===== config.mk =====
export PLATFORM = asap7
export DESIGN_NAME = dmem_arbiter
export DESIGN_NICKNAME = d
export VERILOG_FILES = /design/src/rtl/dmem_arbiter.sv
export SDC_FILE = /design/constraint.sdc
export NUM_CORES = 1
export LEC_CHECK = 0
export ABC_CLOCK_PERIOD_IN_PS = 297
export BUFFER_PORTS_ARGS = -buffer_cell BUFx2_ASAP7_75t_R
export CORE_AREA = 1.2 1.2 12.7 12.9
export CORNER = TC
export CTS_CLUSTER_DIAMETER = 25
export DETAILED_ROUTE_END_ITERATION = 10
export DIE_AREA = 0 0 13.9 14.1
export GPL_TIMING_DRIVEN = 0
export PLACE_DENSITY = 0.77
export SLEW_MARGIN = 0
export SYNTH_ARGS = -nofsm -noshare
export SYNTH_HDL_FRONTEND = slang
export SYNTH_SLANG_ARGS = --single-unit

===== constraint.sdc =====
# times in ps, capacitances in fF
create_clock -name clk -period 297 [get_ports clk]
set_input_delay 14.85 -clock clk [delete_from_list [all_inputs] [get_ports clk]]
set_output_delay 14.85 -clock clk [all_outputs]
set_load 3 [all_outputs]

===== src/rtl/dmem_arbiter.sv =====
// Purpose: arbitrates the single data-memory port between the MEM-stage CPU access and a debug/loader port.
// Latency: CPU write 0 extra cycles; CPU read 1 stall cycle (data in CPU_WAIT); debug access acked 1 cycle after grant.
// Backpressure: CPU held off via cpuStall; debug requester holds dbgReq until the one-cycle dbgAck pulse.
//
// Ports:
//   clk, rst                         clock, asynchronous active-high reset
//   cpuReq/cpuWe/cpuAddr/cpuWData    CPU access request; cpuRData/cpuStall back to the pipeline
//   dbgReq/dbgWe/dbgAddr/dbgWData    debug access request; dbgRData/dbgAck back to the requester
//   memAddr/memData/memWren/memRden  data-memory port; memQ is read data one cycle after memRden

`ifndef DATA_MEM_ADDR_SIZE
`define DATA_MEM_ADDR_SIZE 8
`endif

module dmem_arbiter #(
  parameter int AW         = `DATA_MEM_ADDR_SIZE,
  parameter int FAIR_LIMIT = 4
) (
  input  logic          clk,
  input  logic          rst,
  input  logic          cpuReq,
  input  logic          cpuWe,
  input  logic [AW-1:0] cpuAddr,
  input  logic [31:0]   cpuWData,
  output logic [31:0]   cpuRData,
  output logic          cpuStall,
  input  logic          dbgReq,
  input  logic          dbgWe,
  input  logic [AW-1:0] dbgAddr,
  input  logic [31:0]   dbgWData,
  output logic [31:0]   dbgRData,
  output logic          dbgAck,
  output logic [AW-1:0] memAddr,
  output logic [31:0]   memData,
  output logic          memWren,
  output logic          memRden,
  input  logic [31:0]   memQ
);

  localparam int SW = $clog2(FAIR_LIMIT + 1);
  localparam logic [SW-1:0] STREAK_MAX = SW'(FAIR_LIMIT);

  typedef enum logic [1:0] {
    IDLE     = 2'd0,
    CPU_WAIT = 2'd1,
    DBG_WAIT = 2'd2
  } state_t;

  state_t        state;
  logic [SW-1:0] streak;      // consecutive CPU grants while debug is waiting
  logic [31:0]   cpuRDataQ;
  logic [31:0]   dbgRDataQ;
  logic          dbgIsRead;   // the debug access in flight is a read

  logic idleArb;
  logic cpuGrant;
  logic dbgGrant;

  // Arbitration is suppressed while rst is high so the memory port stays quiet in reset.
  assign idleArb  = (state == IDLE) && !rst;
  assign cpuGrant = idleArb && cpuReq && !(dbgReq && (streak == STREAK_MAX));
  assign dbgGrant = idleArb && dbgReq && !cpuGrant;

  always_comb begin
    memAddr = '0;
    memData = '0;
    memWren = 1'b0;
    memRden = 1'b0;
    if (cpuGrant) begin
      memAddr = cpuAddr;
      memData = cpuWData;
      memWren = cpuWe;
      memRden = !cpuWe;
    end else if (dbgGrant) begin
      memAddr = dbgAddr;
      memData = dbgWData;
      memWren = dbgWe;
      memRden = !dbgWe;
    end
  end

  // Writes retire in the grant cycle; reads release the pipeline in CPU_WAIT when memQ is valid.
  assign cpuStall = cpuReq && !((cpuGrant && cpuWe) || (state == CPU_WAIT));
  assign cpuRData = (state == CPU_WAIT) ? memQ : cpuRDataQ;
  assign dbgAck   = (state == DBG_WAIT);
  assign dbgRData = ((state == DBG_WAIT) && dbgIsRead) ? memQ : dbgRDataQ;

  always_ff @(posedge clk or posedge rst) begin
    if (rst) begin
      state     <= IDLE;
      streak    <= '0;
      cpuRDataQ <= '0;
      dbgRDataQ <= '0;
      dbgIsRead <= 1'b0;
    end else begin
      case (state)
        IDLE: begin
          if (cpuGrant && !cpuWe) begin
            state <= CPU_WAIT;
          end else if (dbgGrant) begin
            state     <= DBG_WAIT;
            dbgIsRead <= !dbgWe;
          end
        end
        CPU_WAIT: begin
          cpuRDataQ <= memQ;
          state     <= IDLE;
        end
        DBG_WAIT: begin
          if (dbgIsRead) begin
            dbgRDataQ <= memQ;
          end
          state <= IDLE;
        end
        default: state <= IDLE;
      endcase

      // Streak only matters while debug is actually waiting.
      if (!dbgReq || dbgGrant) begin
        streak <= '0;
      end else if (cpuGrant && (streak != STREAK_MAX)) begin
        streak <= streak + SW'(1);
      end
    end
  end

endmodule


# == Word level (Yosys, flattened, before mapping) ==
# Index checks and enable logic that the tools add are counted.
# totals
reg_bits,70
latchBits,0
ramBits,0
romBits,0
inputBits,118
elab_cells,51
memories,0
# op_classes
add_sub_neg,1
mul,0
div_mod_pow,0
magnitude_cmp,0
n_eq_ne,5
n_shift,0
n_mux,15
bitwise,1
n_reduce_logical,24
# op_table
operator,count
two-way mux 32 bit,4
two-way mux 8 bit,2
logical AND 1 bit,11
logical NOT 1 bit,7
two-way mux 2 bit,3
two-way mux 3 bit,2
two-way mux 1 bit,4
adder 3 x 1 -> 3 bit (second input constant),1
== test 3 bit (second input constant),1
!= test 3 x 2 -> 1 bit (second input constant),1
!= test 3 bit (second input constant),1
AND reduction 3 bit,1
== test 2 x 1 -> 1 bit (second input constant),1
== test 2 bit (second input constant),1
logical NOT 2 bit,1
logical OR 1 bit,2
AND reduction 2 bit,1
nonzero test 2 bit,1
NOT 1 bit,1

# == Longest topological paths before layout ==
# Gate-level depths: netlist of the first run.
# depth
ltp_word,9
ltp_mapped,7
depth_no_buf,4

# == Worst setup path before layout of the first run ==
# No wires, ideal clock.
# synth_timing
path_type,input to output
from,input port rst
to,output port memAddr[0]
arrival_time_ps,267.8
required_ps,282.2
path_slack_ps,14.4
path_stages,5
path_buffers,2
path_cell_list,INVx2 AND3x1 BUFx3 BUFx2 OA21x2
# synth_between
elab_chain_len,8
word_cells_on_any_way,9
classes_between,mux (2); reduce/logical (7)
# synth_lines
item,line_no,source
from (decl),20,"input logic rst,"
logical NOT 1 bit (no source line) *,n/a,
logical AND 1 bit *,60,assign idleArb = (state == IDLE) && !rst;
logical AND 1 bit (2 in series),61,assign cpuGrant = idleArb && cpuReq && !(dbgReq && (streak == STREAK_MAX));
logical NOT 1 bit,62,assign dbgGrant = idleArb && dbgReq && !cpuGrant;
logical AND 1 bit,62,
two-way mux 8 bit,74,end else if (dbgGrant) begin
two-way mux 8 bit *,69,if (cpuGrant) begin
to (decl),33,"output logic [AW-1:0] memAddr,"
# Every way passes the cells marked *; elsewhere a longest branch is shown, timed or not.

# == Final worst setup path of the first run ==
# layout_timing
from,register state[1]
to,output port dbgRData[14]
# layout_between
elab_chain_len,3
# layout_lines
item,line_no,source
from (decl),49,state_t state;
from (signal assigned),90,state <= IDLE;
from (signal assigned),99,state <= CPU_WAIT;
from (signal assigned),101,state <= DBG_WAIT;
== test 2 bit,86,assign dbgRData = ((state == DBG_WAIT) && dbgIsRead) ? memQ : dbgRDataQ;
logical AND 1 bit,86,
two-way mux 32 bit,86,
to (decl),31,"output logic [31:0] dbgRData,"
# No other way between the ends.

==> flow_summary.toml, run 1 <==
[finish]
fillers = 476
syn_to_final_growth_pct = 83.7
multiInputGateArea_um2 = 31.2
area.sequential_um2 = 26.5
final_cell_mix = "201 x BUFx2, 93 x BUFx6f, 92 x BUFx3"
drive_gt1_share_pct = 71.2
antenna_cells = 0
finalCoreUtilization_pct = 82.3
nets = 967
layout_commonest_cell = "BUFx2"
design_area_um2 = 107

[worst_setup_path]
reg2reg_depth = 8
cp-end-kind = "output port"
worstPathRequired_ps = 282
startpoint_type = "register"
reg2reg_slack_ps = 25
critPathCapture = "dbgRData[14]"
cp.arrival_ps = 304
rr_startpoint = "state[1]$_DFFE_PP0P_"
crit_path_start = "state[1]$_DFFE_PP0P_"
rr_endpoint = "dbgRDataQ[17]$_DFFE_PP0P_"
critPathKind = "reg2out"
crit_fanout = 8

[floorplan]
die_height_um = 14.1
fp.coreArea_um2 = 130
die_area_um2 = 196
start_util_pct = 44.8
io_pins = 226
die_w_um = 13.9
row_count = 42

[min_path]
hold_path.class = "in2async"

[clock_tree]
cts_htree_levels = 3
insertion_delay_ps = 62
cts.clk_slew.worst_paths_ps = 24
cts.path.max_buffers = 2
clock-sinks = 70
cts_buffers = 9
root_buffer = "BUFx4"
cts_tree = "done"

[drt]
drt_iter0_drc = 129
viasPerCell = 6.33
wl_m4_um = 269
drc_errors = 0
firstDrtPassIters = 4
routedWlPerCell_um = 2.26
route.m3.wl_mm = 1.09
wl_mm = 2.12
drt.antenna.violating_nets = 0
wl_m2_um = 615
vias = 5934

[sta]
holdWs_ps = 2.15
relSlewSlack_pct = 36.3
rsz0062_at_grt = "yes"
setup_slack_ps = -22.2
max_freq_ghz = 3.13
setup_viol = 106
finalMaxSlewViolations = 0
hold_viol_final = 0
fin_crit_ps = 319
clock_skew_ps = 4.64
finalCritPeriodShare_pct = 107
tightest_slew_ps = 204

[logic_synthesis]
yosysTopAreaCellShare_pct = 45.6
synth.area.top_cells = "DFFASRHQNx1 46%, OA21x2 14%, AND3x1 6.9%, NAND2x1 5.6%, NOR2x1 5.1%"
syn_inst = 396
synth_area_per_cell_um2 = 0.147
ys_ff_latch = 70
synthFlopType = "DFFASRHQNx1"
synthArstFlopShare_pct = 100
mappedNetlistArea_um2 = 58.1
ys_types = 26
yosysSeqAreaShare_pct = 45.6
yosysWarnings = 1
yosysTopAreaCell = "DFFASRHQNx1"

[power]
p_int_mw = 0.846
seqPwrFrac_pct = 30.9
power_density_mw_per_mm2 = 12100
pwr-share-comb_pct = 53.1
power_frac_clock_pct = 16.0
ir_drop_mv = 6.03
p_leak_nw = 106
switchingPower_mw = 0.443
swShare_pct = 34.4

[grt]
grt_pass1_wl_mm = 2.80
first_global_vias = 5683
track_usage_pct = 11.2
grt_start_max_net_pins = 72
grt_overflow = 0

[place]
hpwl_mm = 1.28
dp_slack_ps = -68.7
io_buffers = 225
placed_area_um2 = 80.0
place_congestion = 0.557

[outcome]
outcome = "finished, violations left"
violations = "setup timing"

[run]
maxCapViolCount = 0
-- cell type report --
type / instances / area share [%]
sequential: 70 / 24.8
clock buffer: 12 / 1.43
tie: 70 / 2.87
buffer: 34 / 5.04
multi-input combinational: 284 / 29.3
inverter: 8 / 0.369
clock inverter: 3 / 0.273
timing repair buffer: 372 / 33.6
tap: 84 / 2.29
-- worst min-delay path by stage --
stage,from,endpoint,slack (ps),depth (start not counted)
2_1_floorplan,dbgWe,dbgIsRead$_DFFE_PP0P_,11,1
3_3_place_gp,dbgWe,dbgIsRead$_DFFE_PP0P_,32,2
3_5_place_dp,dbgWe,dbgIsRead$_DFFE_PP0P_,33,2
4_1_cts,rst,state[0]$_DFFE_PP0P_,4,2
5_1_grt,rst,streak[2]$_DFFE_PP0P_,6,4
6_report,rst,state[0]$_DFFE_PP0P_,2,2
-- state kept, by name (all words and copies together) (netlist names) --
name       count
cpuRDataQ     32
dbgIsRead      1
dbgRDataQ     32
state          2
streak         3
-- power groups by stage --
stage          clock [mW]  combinational (mW)  sequential [mW]
4_1_cts             0.204               0.590            0.383
3_5_place_dp            0               0.438            0.380
5_1_grt             0.213               0.704            0.401
3_3_place_gp            0               0.433            0.379
2_1_floorplan           0               0.292            0.377
6_report            0.206               0.684            0.399
-- through the flow --
stage | cells | total power [mW] | setup TNS [ps]
global route | 937 | 1.32 | -2268
finish | 937 | 1.29 | -1394
floorplan | 465 | 0.670 | 0
detailed placement | 774 | 0.818 | -2195
CTS | 898 | 1.18 | -1055
global placement | 774 | 0.812 | -2100
-- routing by layer --
metal | share of wire (%) | vias up | global-route usage (%)
M6 | 0 | 0 | 0
M4 | 13 | 139 | 5.62
M3 | 51 | 528 | 22.7
M1 | - | 2156 | -
M7 | 0 | - | 0
M2 | 29 | 3111 | 21.7
M5 | 6.7 | 0 | 4.96
-- repair_timing --
action	4_1_cts	5_1_grt
setup buffers	29	33
endpoints found under the hold margin	68	2
endpoints found under the setup margin	106	105
resized for setup	222	102
gates cloned	8	5
hold buffers	72	1
pin swaps	16	24
-- kinds of logic (layout without fill, tap and decap cells) --
logic type / after synthesis / count (layout) / synth area share (%)
simple gates: 167 / 168 / 27.3
compound gates: 116 / 116 / 20.1
flops: 70 / 70 / 45.6
buf+inv: 42 / 429 / 6.87
other cells: 1 / 70 / 0.0752
-- worst max-delay path: stages (launching register included) --
cell and delay [ps]:
DFFASRHQNx1 59, BUFx3 25, OR3x1 35, BUFx6f 32, BUFx12f 26, NAND2x2 11
OA21x2 27, BUFx6f 19
-- cell usage after synthesis (2+ instances only) --
library cell / instances
AND2x2: 24
AND2x4: 20
AND3x1: 46
AO21x1: 31
AOI21x1: 2
BUFx12f: 3
BUFx2: 13
BUFx3: 13
BUFx6f: 4
DFFASRHQNx1: 70
INVx1: 7
NAND2x1: 37
NOR2x1: 34
OA21x2: 79
OR3x1: 2
(Power assumes the default switching activity.)
==> inputs of run 2 (changes only) <==
--- a/config.mk
+++ b/config.mk
@@ -5,7 +5,7 @@
 export SDC_FILE = /design/constraint.sdc
 export NUM_CORES = 1
 export LEC_CHECK = 0
-export ABC_CLOCK_PERIOD_IN_PS = 297
+export ABC_CLOCK_PERIOD_IN_PS = 320
 export BUFFER_PORTS_ARGS = -buffer_cell BUFx2_ASAP7_75t_R
 export CORE_AREA = 1.2 1.2 12.7 12.9
 export CORNER = TC
@@ -14,6 +14,7 @@
 export DIE_AREA = 0 0 13.9 14.1
 export GPL_TIMING_DRIVEN = 0
 export PLACE_DENSITY = 0.77
+export SKIP_LAST_GASP = 1
 export SLEW_MARGIN = 0
 export SYNTH_ARGS = -nofsm -noshare
 export SYNTH_HDL_FRONTEND = slang
==> constraint.sdc (replaced) <==
# times in ps, capacitances in fF
create_clock -name clk -period 320 [get_ports clk]
set_input_delay 16 -clock clk [delete_from_list [all_inputs] [get_ports clk]]
set_output_delay 16 -clock clk [all_outputs]
set_load 3 [all_outputs]
==> run 2 against run 1 <==
  * The run now ends clean
  * Clock power fell by 9%
  * Design area fell by 15%
  * Sequential power fell by 13%
  * Worst hold slack got worse by 0.48 ps
  * Sequential share of layout area rose by 4.2 points
  * Die area did not move
  * Core utilization fell by 12 points
  * Critical path type unchanged
  * Largest cell class unchanged
==> flow_summary.toml, run 2 (same netlist as run 1, synthesis figures left out) <==
[grt]
grt_start_max_net_pins = 72
use_m3_pct = 20.0
grt_pass1_wl_mm = 2.55
use_m2_pct = 19.1
busiest_layer = "M3"
grt_overflow = 0
grt_use_m4_pct = 5.68
track_usage_pct = 10.1
first_global_vias = 5361

[worst_setup_path]
startpoint_type = "register"
crit_chain = "BUFx6f, NAND2x2, OA31x2, BUFx12f, BUFx3, AND2x2, OA21x2, BUFx6f"
crit_fanout = 6
crit_path_max_incr_delay_ps = 63
critPathKind = "reg2out"
crit_buf_inv = 4
path_delay_family = "buffers and inverters"
cp.arrival_ps = 301
worstPathRequired_ps = 304
cp_common_cell = "BUFx6f"
cp-end-kind = "output port"
slowest_stage = "DFFASRHQNx1"
reg2reg_slack_ps = 87

[sta]
finalMaxSlewViolations = 0
fin_crit_ps = 317
setup_slack_ps = 2.67
holdWs_ps = 1.67
setup_viol = 0
hold_viol_final = 0
finalCritPeriodShare_pct = 99.2
setup_tns_ps = 0
tightest_slew_ps = 198
max_freq_ghz = 3.15
relSlewSlack_pct = 38.0
rsz0062_at_grt = "yes"
clock_skew_ps = 4.18

[drt]
routedWlPerCell_um = 1.93
drc_errors = 0
drt.antenna.violating_nets = 0
viasPerCell = 6.11
route.m3.wl_um = 783
firstDrtPassIters = 4
drt_iter0_drc = 103
wl_m4_um = 251
vias = 5344
wl_mm = 1.68
wl_m2_um = 510

[finish]
multiInputGateArea_um2 = 27.6
drive_gt1_share_pct = 61.9
design_area_um2 = 91.3
reg_top3 = "cpuRDataQ x32, dbgRDataQ x32, streak x3"
syn_to_final_growth_pct = 57.0
nets = 904
finalCoreUtilization_pct = 70.3
area.sequential_um2 = 26.5
layout_commonest_cell = "BUFx2"
antenna_cells = 0
final_cell_mix = "274 x BUFx2, 79 x OA21x2, 70 x DFFASRHQNx1, 70 x TIEHIx1, 46 x AND3x1"
fin_cells = 874
fillers = 639

[place]
hpwl_mm = 1.28
placed_area_um2 = 80.0
place_congestion = 0.557
dp_cells = 774
io_buffers = 225
dp_slack_ps = -48.0

[clock_tree]
cts.clk_slew.worst_paths_ps = 23
root_buffer = "BUFx4"
cts_tree = "done"
cts.path.max_buffers = 2
clock-sinks = 70
cts_htree_levels = 3
insertion_delay_ps = 61
cts_buffers = 9

[floorplan]
row_count = 42
fp.coreArea_um2 = 130
io_pins = 226
die_height_um = 14.1
die_area_um2 = 196
start_util_pct = 44.8
die_w_um = 13.9

[power]
swShare_pct = 34.6
p_leak_nw = 78.1
finalPower_mw = 0.978
power_density_mw_per_mm2 = 10700
p_int_mw = 0.639
seqPwrFrac_pct = 35.3
switchingPower_mw = 0.339
ir_drop_mv = 4.80
pwr-share-comb_pct = 45.5
power_frac_clock_pct = 19.1

[run]
maxCapViolCount = 0

[outcome]
outcome = "completed"

[min_path]
hold_path.class = "in2async"
-- run 2: what timing repair did --
| item | in CTS | in global routing |
|---|---|---|
| hold endpoints to repair | 68 | 3 |
| pin swaps | 0 | 22 |
| hold buffers | 72 | 2 |
| setup endpoints to repair | 102 | 101 |
| setup buffers | 3 | 4 |
| gates resized for setup | 9 | 81 |
| gates cloned | 1 | 3 |
-- run 2: worst reg2reg max path, delay by kind of cell (launching register included) --
kind	cells	stage delay [ps]
AOI/OAI and AO/OA	2	34
buffers and inverters	1	32
DFF	1	78
and+or+nand+nor	2	75
-- run 2: routing by layer --
metal	share of wire (%)	vias to the layer above
M1	-	2029
M2	30	2712
M3	47	470
M4	15	133
M5	8.1	0
M6	0	0
M7	0	-
-- run 2: final cells by class --
cell class,count,share of cell area (%)
clock inverters,3,0.319
repair buffers,310,27.3
well taps,84,2.68
tie cells,70,3.35
inverters,8,0.431
multi-input cells,283,30.2
flip-flops and latches,70,29.1
plain buffers,34,4.95
clock buffers,12,1.68
-- run 2: path summary, 6_finish.rpt --
path                                            from                         to  depth (start not counted)
hold reg to reg            dbgRDataQ[15]$_DFFE_PP0P_  dbgRDataQ[15]$_DFFE_PP0P_                          2
setup reg to reg               streak[1]$_DFFE_PP0P_      streak[2]$_DFFE_PP0P_                          5
setup / recovery               streak[0]$_DFFE_PP0P_                    memWren                          8
hold / removal                                   rst       state[1]$_DFFE_PP0P_                          2
min in group clk                                 rst      streak[2]$_DFFE_PP0P_                          4
max in group asynchronous                        rst      streak[2]$_DFFE_PP0P_                          3
-- run 2: power by group through the flow --
stage / logic, mW / clock network, mW / registers (mW)
after global placement: 0.402 / 0 / 0.352
after CTS: 0.425 / 0.189 / 0.346
final: 0.445 / 0.187 / 0.346
after floorplan: 0.271 / 0 / 0.350
after detailed placement: 0.406 / 0 / 0.353
after global routing: 0.463 / 0.197 / 0.349
==> inputs of run 3 (changes only) <==
--- a/config.mk
+++ b/config.mk
@@ -12,7 +12,6 @@
 export CTS_CLUSTER_DIAMETER = 25
 export DETAILED_ROUTE_END_ITERATION = 10
 export DIE_AREA = 0 0 13.9 14.1
-export GPL_TIMING_DRIVEN = 0
 export PLACE_DENSITY = 0.77
 export SKIP_LAST_GASP = 1
 export SLEW_MARGIN = 0
==> run 3 against run 2 <==
  * Clock skew decreased by 0.19 ps
  * Via count increased by 0.62%
  * Total power fell by 3.0%
  * Clock-buffer cell count is 2 lower
  * Sequential share of layout area is 0.98 points higher
  * Global-route usage down 0.31 points
  * Fmax about the same
  * Register-to-register slack got worse by 18 ps
  * Critical path depth down 2
==> flow_summary.toml, run 3 (same netlist as run 1, synthesis figures left out) <==
[clock_tree]
cts_tree = "done"
cts_htree_levels = 3
clock-sinks = 70
insertion_delay_ps = 62
root_buffer = "BUFx4"
cts.clk_slew.worst_paths_ps = 24
cts.path.max_buffers = 2
cts_buffers = 9

[floorplan]
die_height_um = 14.1
io_pins = 226
start_util_pct = 44.8
die_w_um = 13.9
die_area_um2 = 196
fp.coreArea_um2 = 130
row_count = 42

[power]
power_density_mw_per_mm2 = 10700
p_leak_nw = 71.0
ir_drop_mv = 4.83

[drt]
vias = 5377
wl_mm = 1.68
drt.antenna.violating_nets = 0
routedWlPerCell_um = 1.95
viasPerCell = 6.27
firstDrtPassIters = 4
drt_iter0_drc = 137
drc_errors = 0

[worst_setup_path]
startpoint_type = "register"
cp-end-kind = "output port"
crit_chain = "AND2x2, AO31x2, BUFx12f, AND3x1, OA21x2, BUFx2"
slowest_stage = "DFFASRHQNx1"
worstPathRequired_ps = 304
crit_path_max_incr_delay_ps = 77
crit_fanout = 28
cp.arrival_ps = 301
crit_buf_inv = 2
critPathKind = "reg2out"
path_delay_family = "flip-flops"

[finish]
area.sequential_um2 = 26.5
antenna_cells = 0
multiInputGateArea_um2 = 28.6
reg_top3 = "cpuRDataQ x32, dbgRDataQ x32, streak x3"
fillers = 649
syn_to_final_growth_pct = 51.9
nets = 887
finalCoreUtilization_pct = 68.0
final_cell_mix = "285 x BUFx2, 79 x OA21x2, 70 x DFFASRHQNx1, 70 x TIEHIx1, 46 x AND3x1"
layout_commonest_cell = "BUFx2"
drive_gt1_share_pct = 62.8
fin_cells = 858

[sta]
hold_viol_final = 0
relSlewSlack_pct = 34.7
rsz0062_at_grt = "yes"
tightest_slew_ps = 209
fin_crit_ps = 317
finalCritPeriodShare_pct = 99.2
finalMaxSlewViolations = 0
setup_viol = 0
max_freq_ghz = 3.15
clock_skew_ps = 3.99
setup_tns_ps = 0
setup_slack_ps = 2.51
holdWs_ps = 6.73

[grt]
track_usage_pct = 9.77
grt_pass1_wl_mm = 2.47
grt_overflow = 0
first_global_vias = 5175
grt_start_max_net_pins = 71

[place]
place_congestion = 0.551
hpwl_mm = 1.19
io_buffers = 225
dp_slack_ps = 34.8
dp_cells = 751

[min_path]
hold_path.class = "in2reg"

[run]
maxCapViolCount = 0

[outcome]
outcome = "completed"
run 3: changes by cell type in the layout (fill, tap and decap cells not counted), moves of 4 or more:
| cell | change |
|---|---|
| BUFx4f | -4 |
| NAND2x2 | +12 |
| BUFx12f | -7 |
| NAND2x1 | -12 |
| BUFx2 | +11 |
| BUFx6f | -17 |
run 3: final timing paths:
check	start	endpoint	slack [ps]	depth (start not counted)
max	streak[1]$_DFFE_PP0P_	memData[18]	3	6
min	dbgReq	streak[2]$_DFFE_PP0P_	7	3
max reg2reg	streak[1]$_DFFE_PP0P_	dbgIsRead$_DFFE_PP0P_	70	7
min reg2reg	dbgRDataQ[1]$_DFFE_PP0P_	dbgRDataQ[1]$_DFFE_PP0P_	66	2
max in group asynchronous	rst	dbgRDataQ[17]$_DFFE_PP0P_	236	4
min in group asynchronous	rst	streak[2]$_DFFE_PP0P_	32	4
run 3: routing by layer:
layer	global-route usage [%]	routed length [um]	part of all wire [%]	vias up
M1	-	-	-	1999
M2	18.9	509	30	2780
M3	19.7	810	48	467
M4	4.90	232	14	131
M5	4.53	122	7.3	0
M6	0	0	0	0
M7	0	0	0	-
run 3: worst reg2reg max path: stages (launching register included):
cell and delay, ps:
DFFASRHQNx1 79, NAND2x2 23, OA31x2 43, BUFx6f 26, BUFx3 18, NOR2x1 14, AOI21x1 13, BUFx2 18
run 3: what timing repair did:
item,4_1_cts,5_1_grt
setup buffers,9,4
resized for setup,5,42
gates cloned,0,6
hold buffers,72,0
hold endpoints to repair,68,0
endpoints found under the setup margin,102,84
pin swaps,1,2
run 3: area by class of cell:
type	instances	share of cell area, %
Clock buffer	10	1.12
Tap cell	84	2.77
Multi-Input combinational cell	284	32.3
Inverter	8	0.429
Sequential cell	70	30.1
Clock inverter	6	0.644
Tie cell	70	3.47
Timing Repair Buffer	326	29.2
run 3: stage by stage:
stage	total power, mW	cell area, um^2
finish	0.948	88.3
floorplan	0.622	61.2
CTS	0.930	85.7
global route	0.977	88.3
detailed placement	0.751	77.8
global placement	0.745	77.8
run 3: where the power goes:
part | switching, mW | leakage (nW) | internal, mW | total [mW]
combinational | 0.216 | 56.9 | 0.216 | 0.431
sequential | 0.0355 | 12.3 | 0.317 | 0.352
clock | 0.101 | 1.83 | 0.0641 | 0.165
total | 0.352 | 71.0 | 0.596 | 0.948
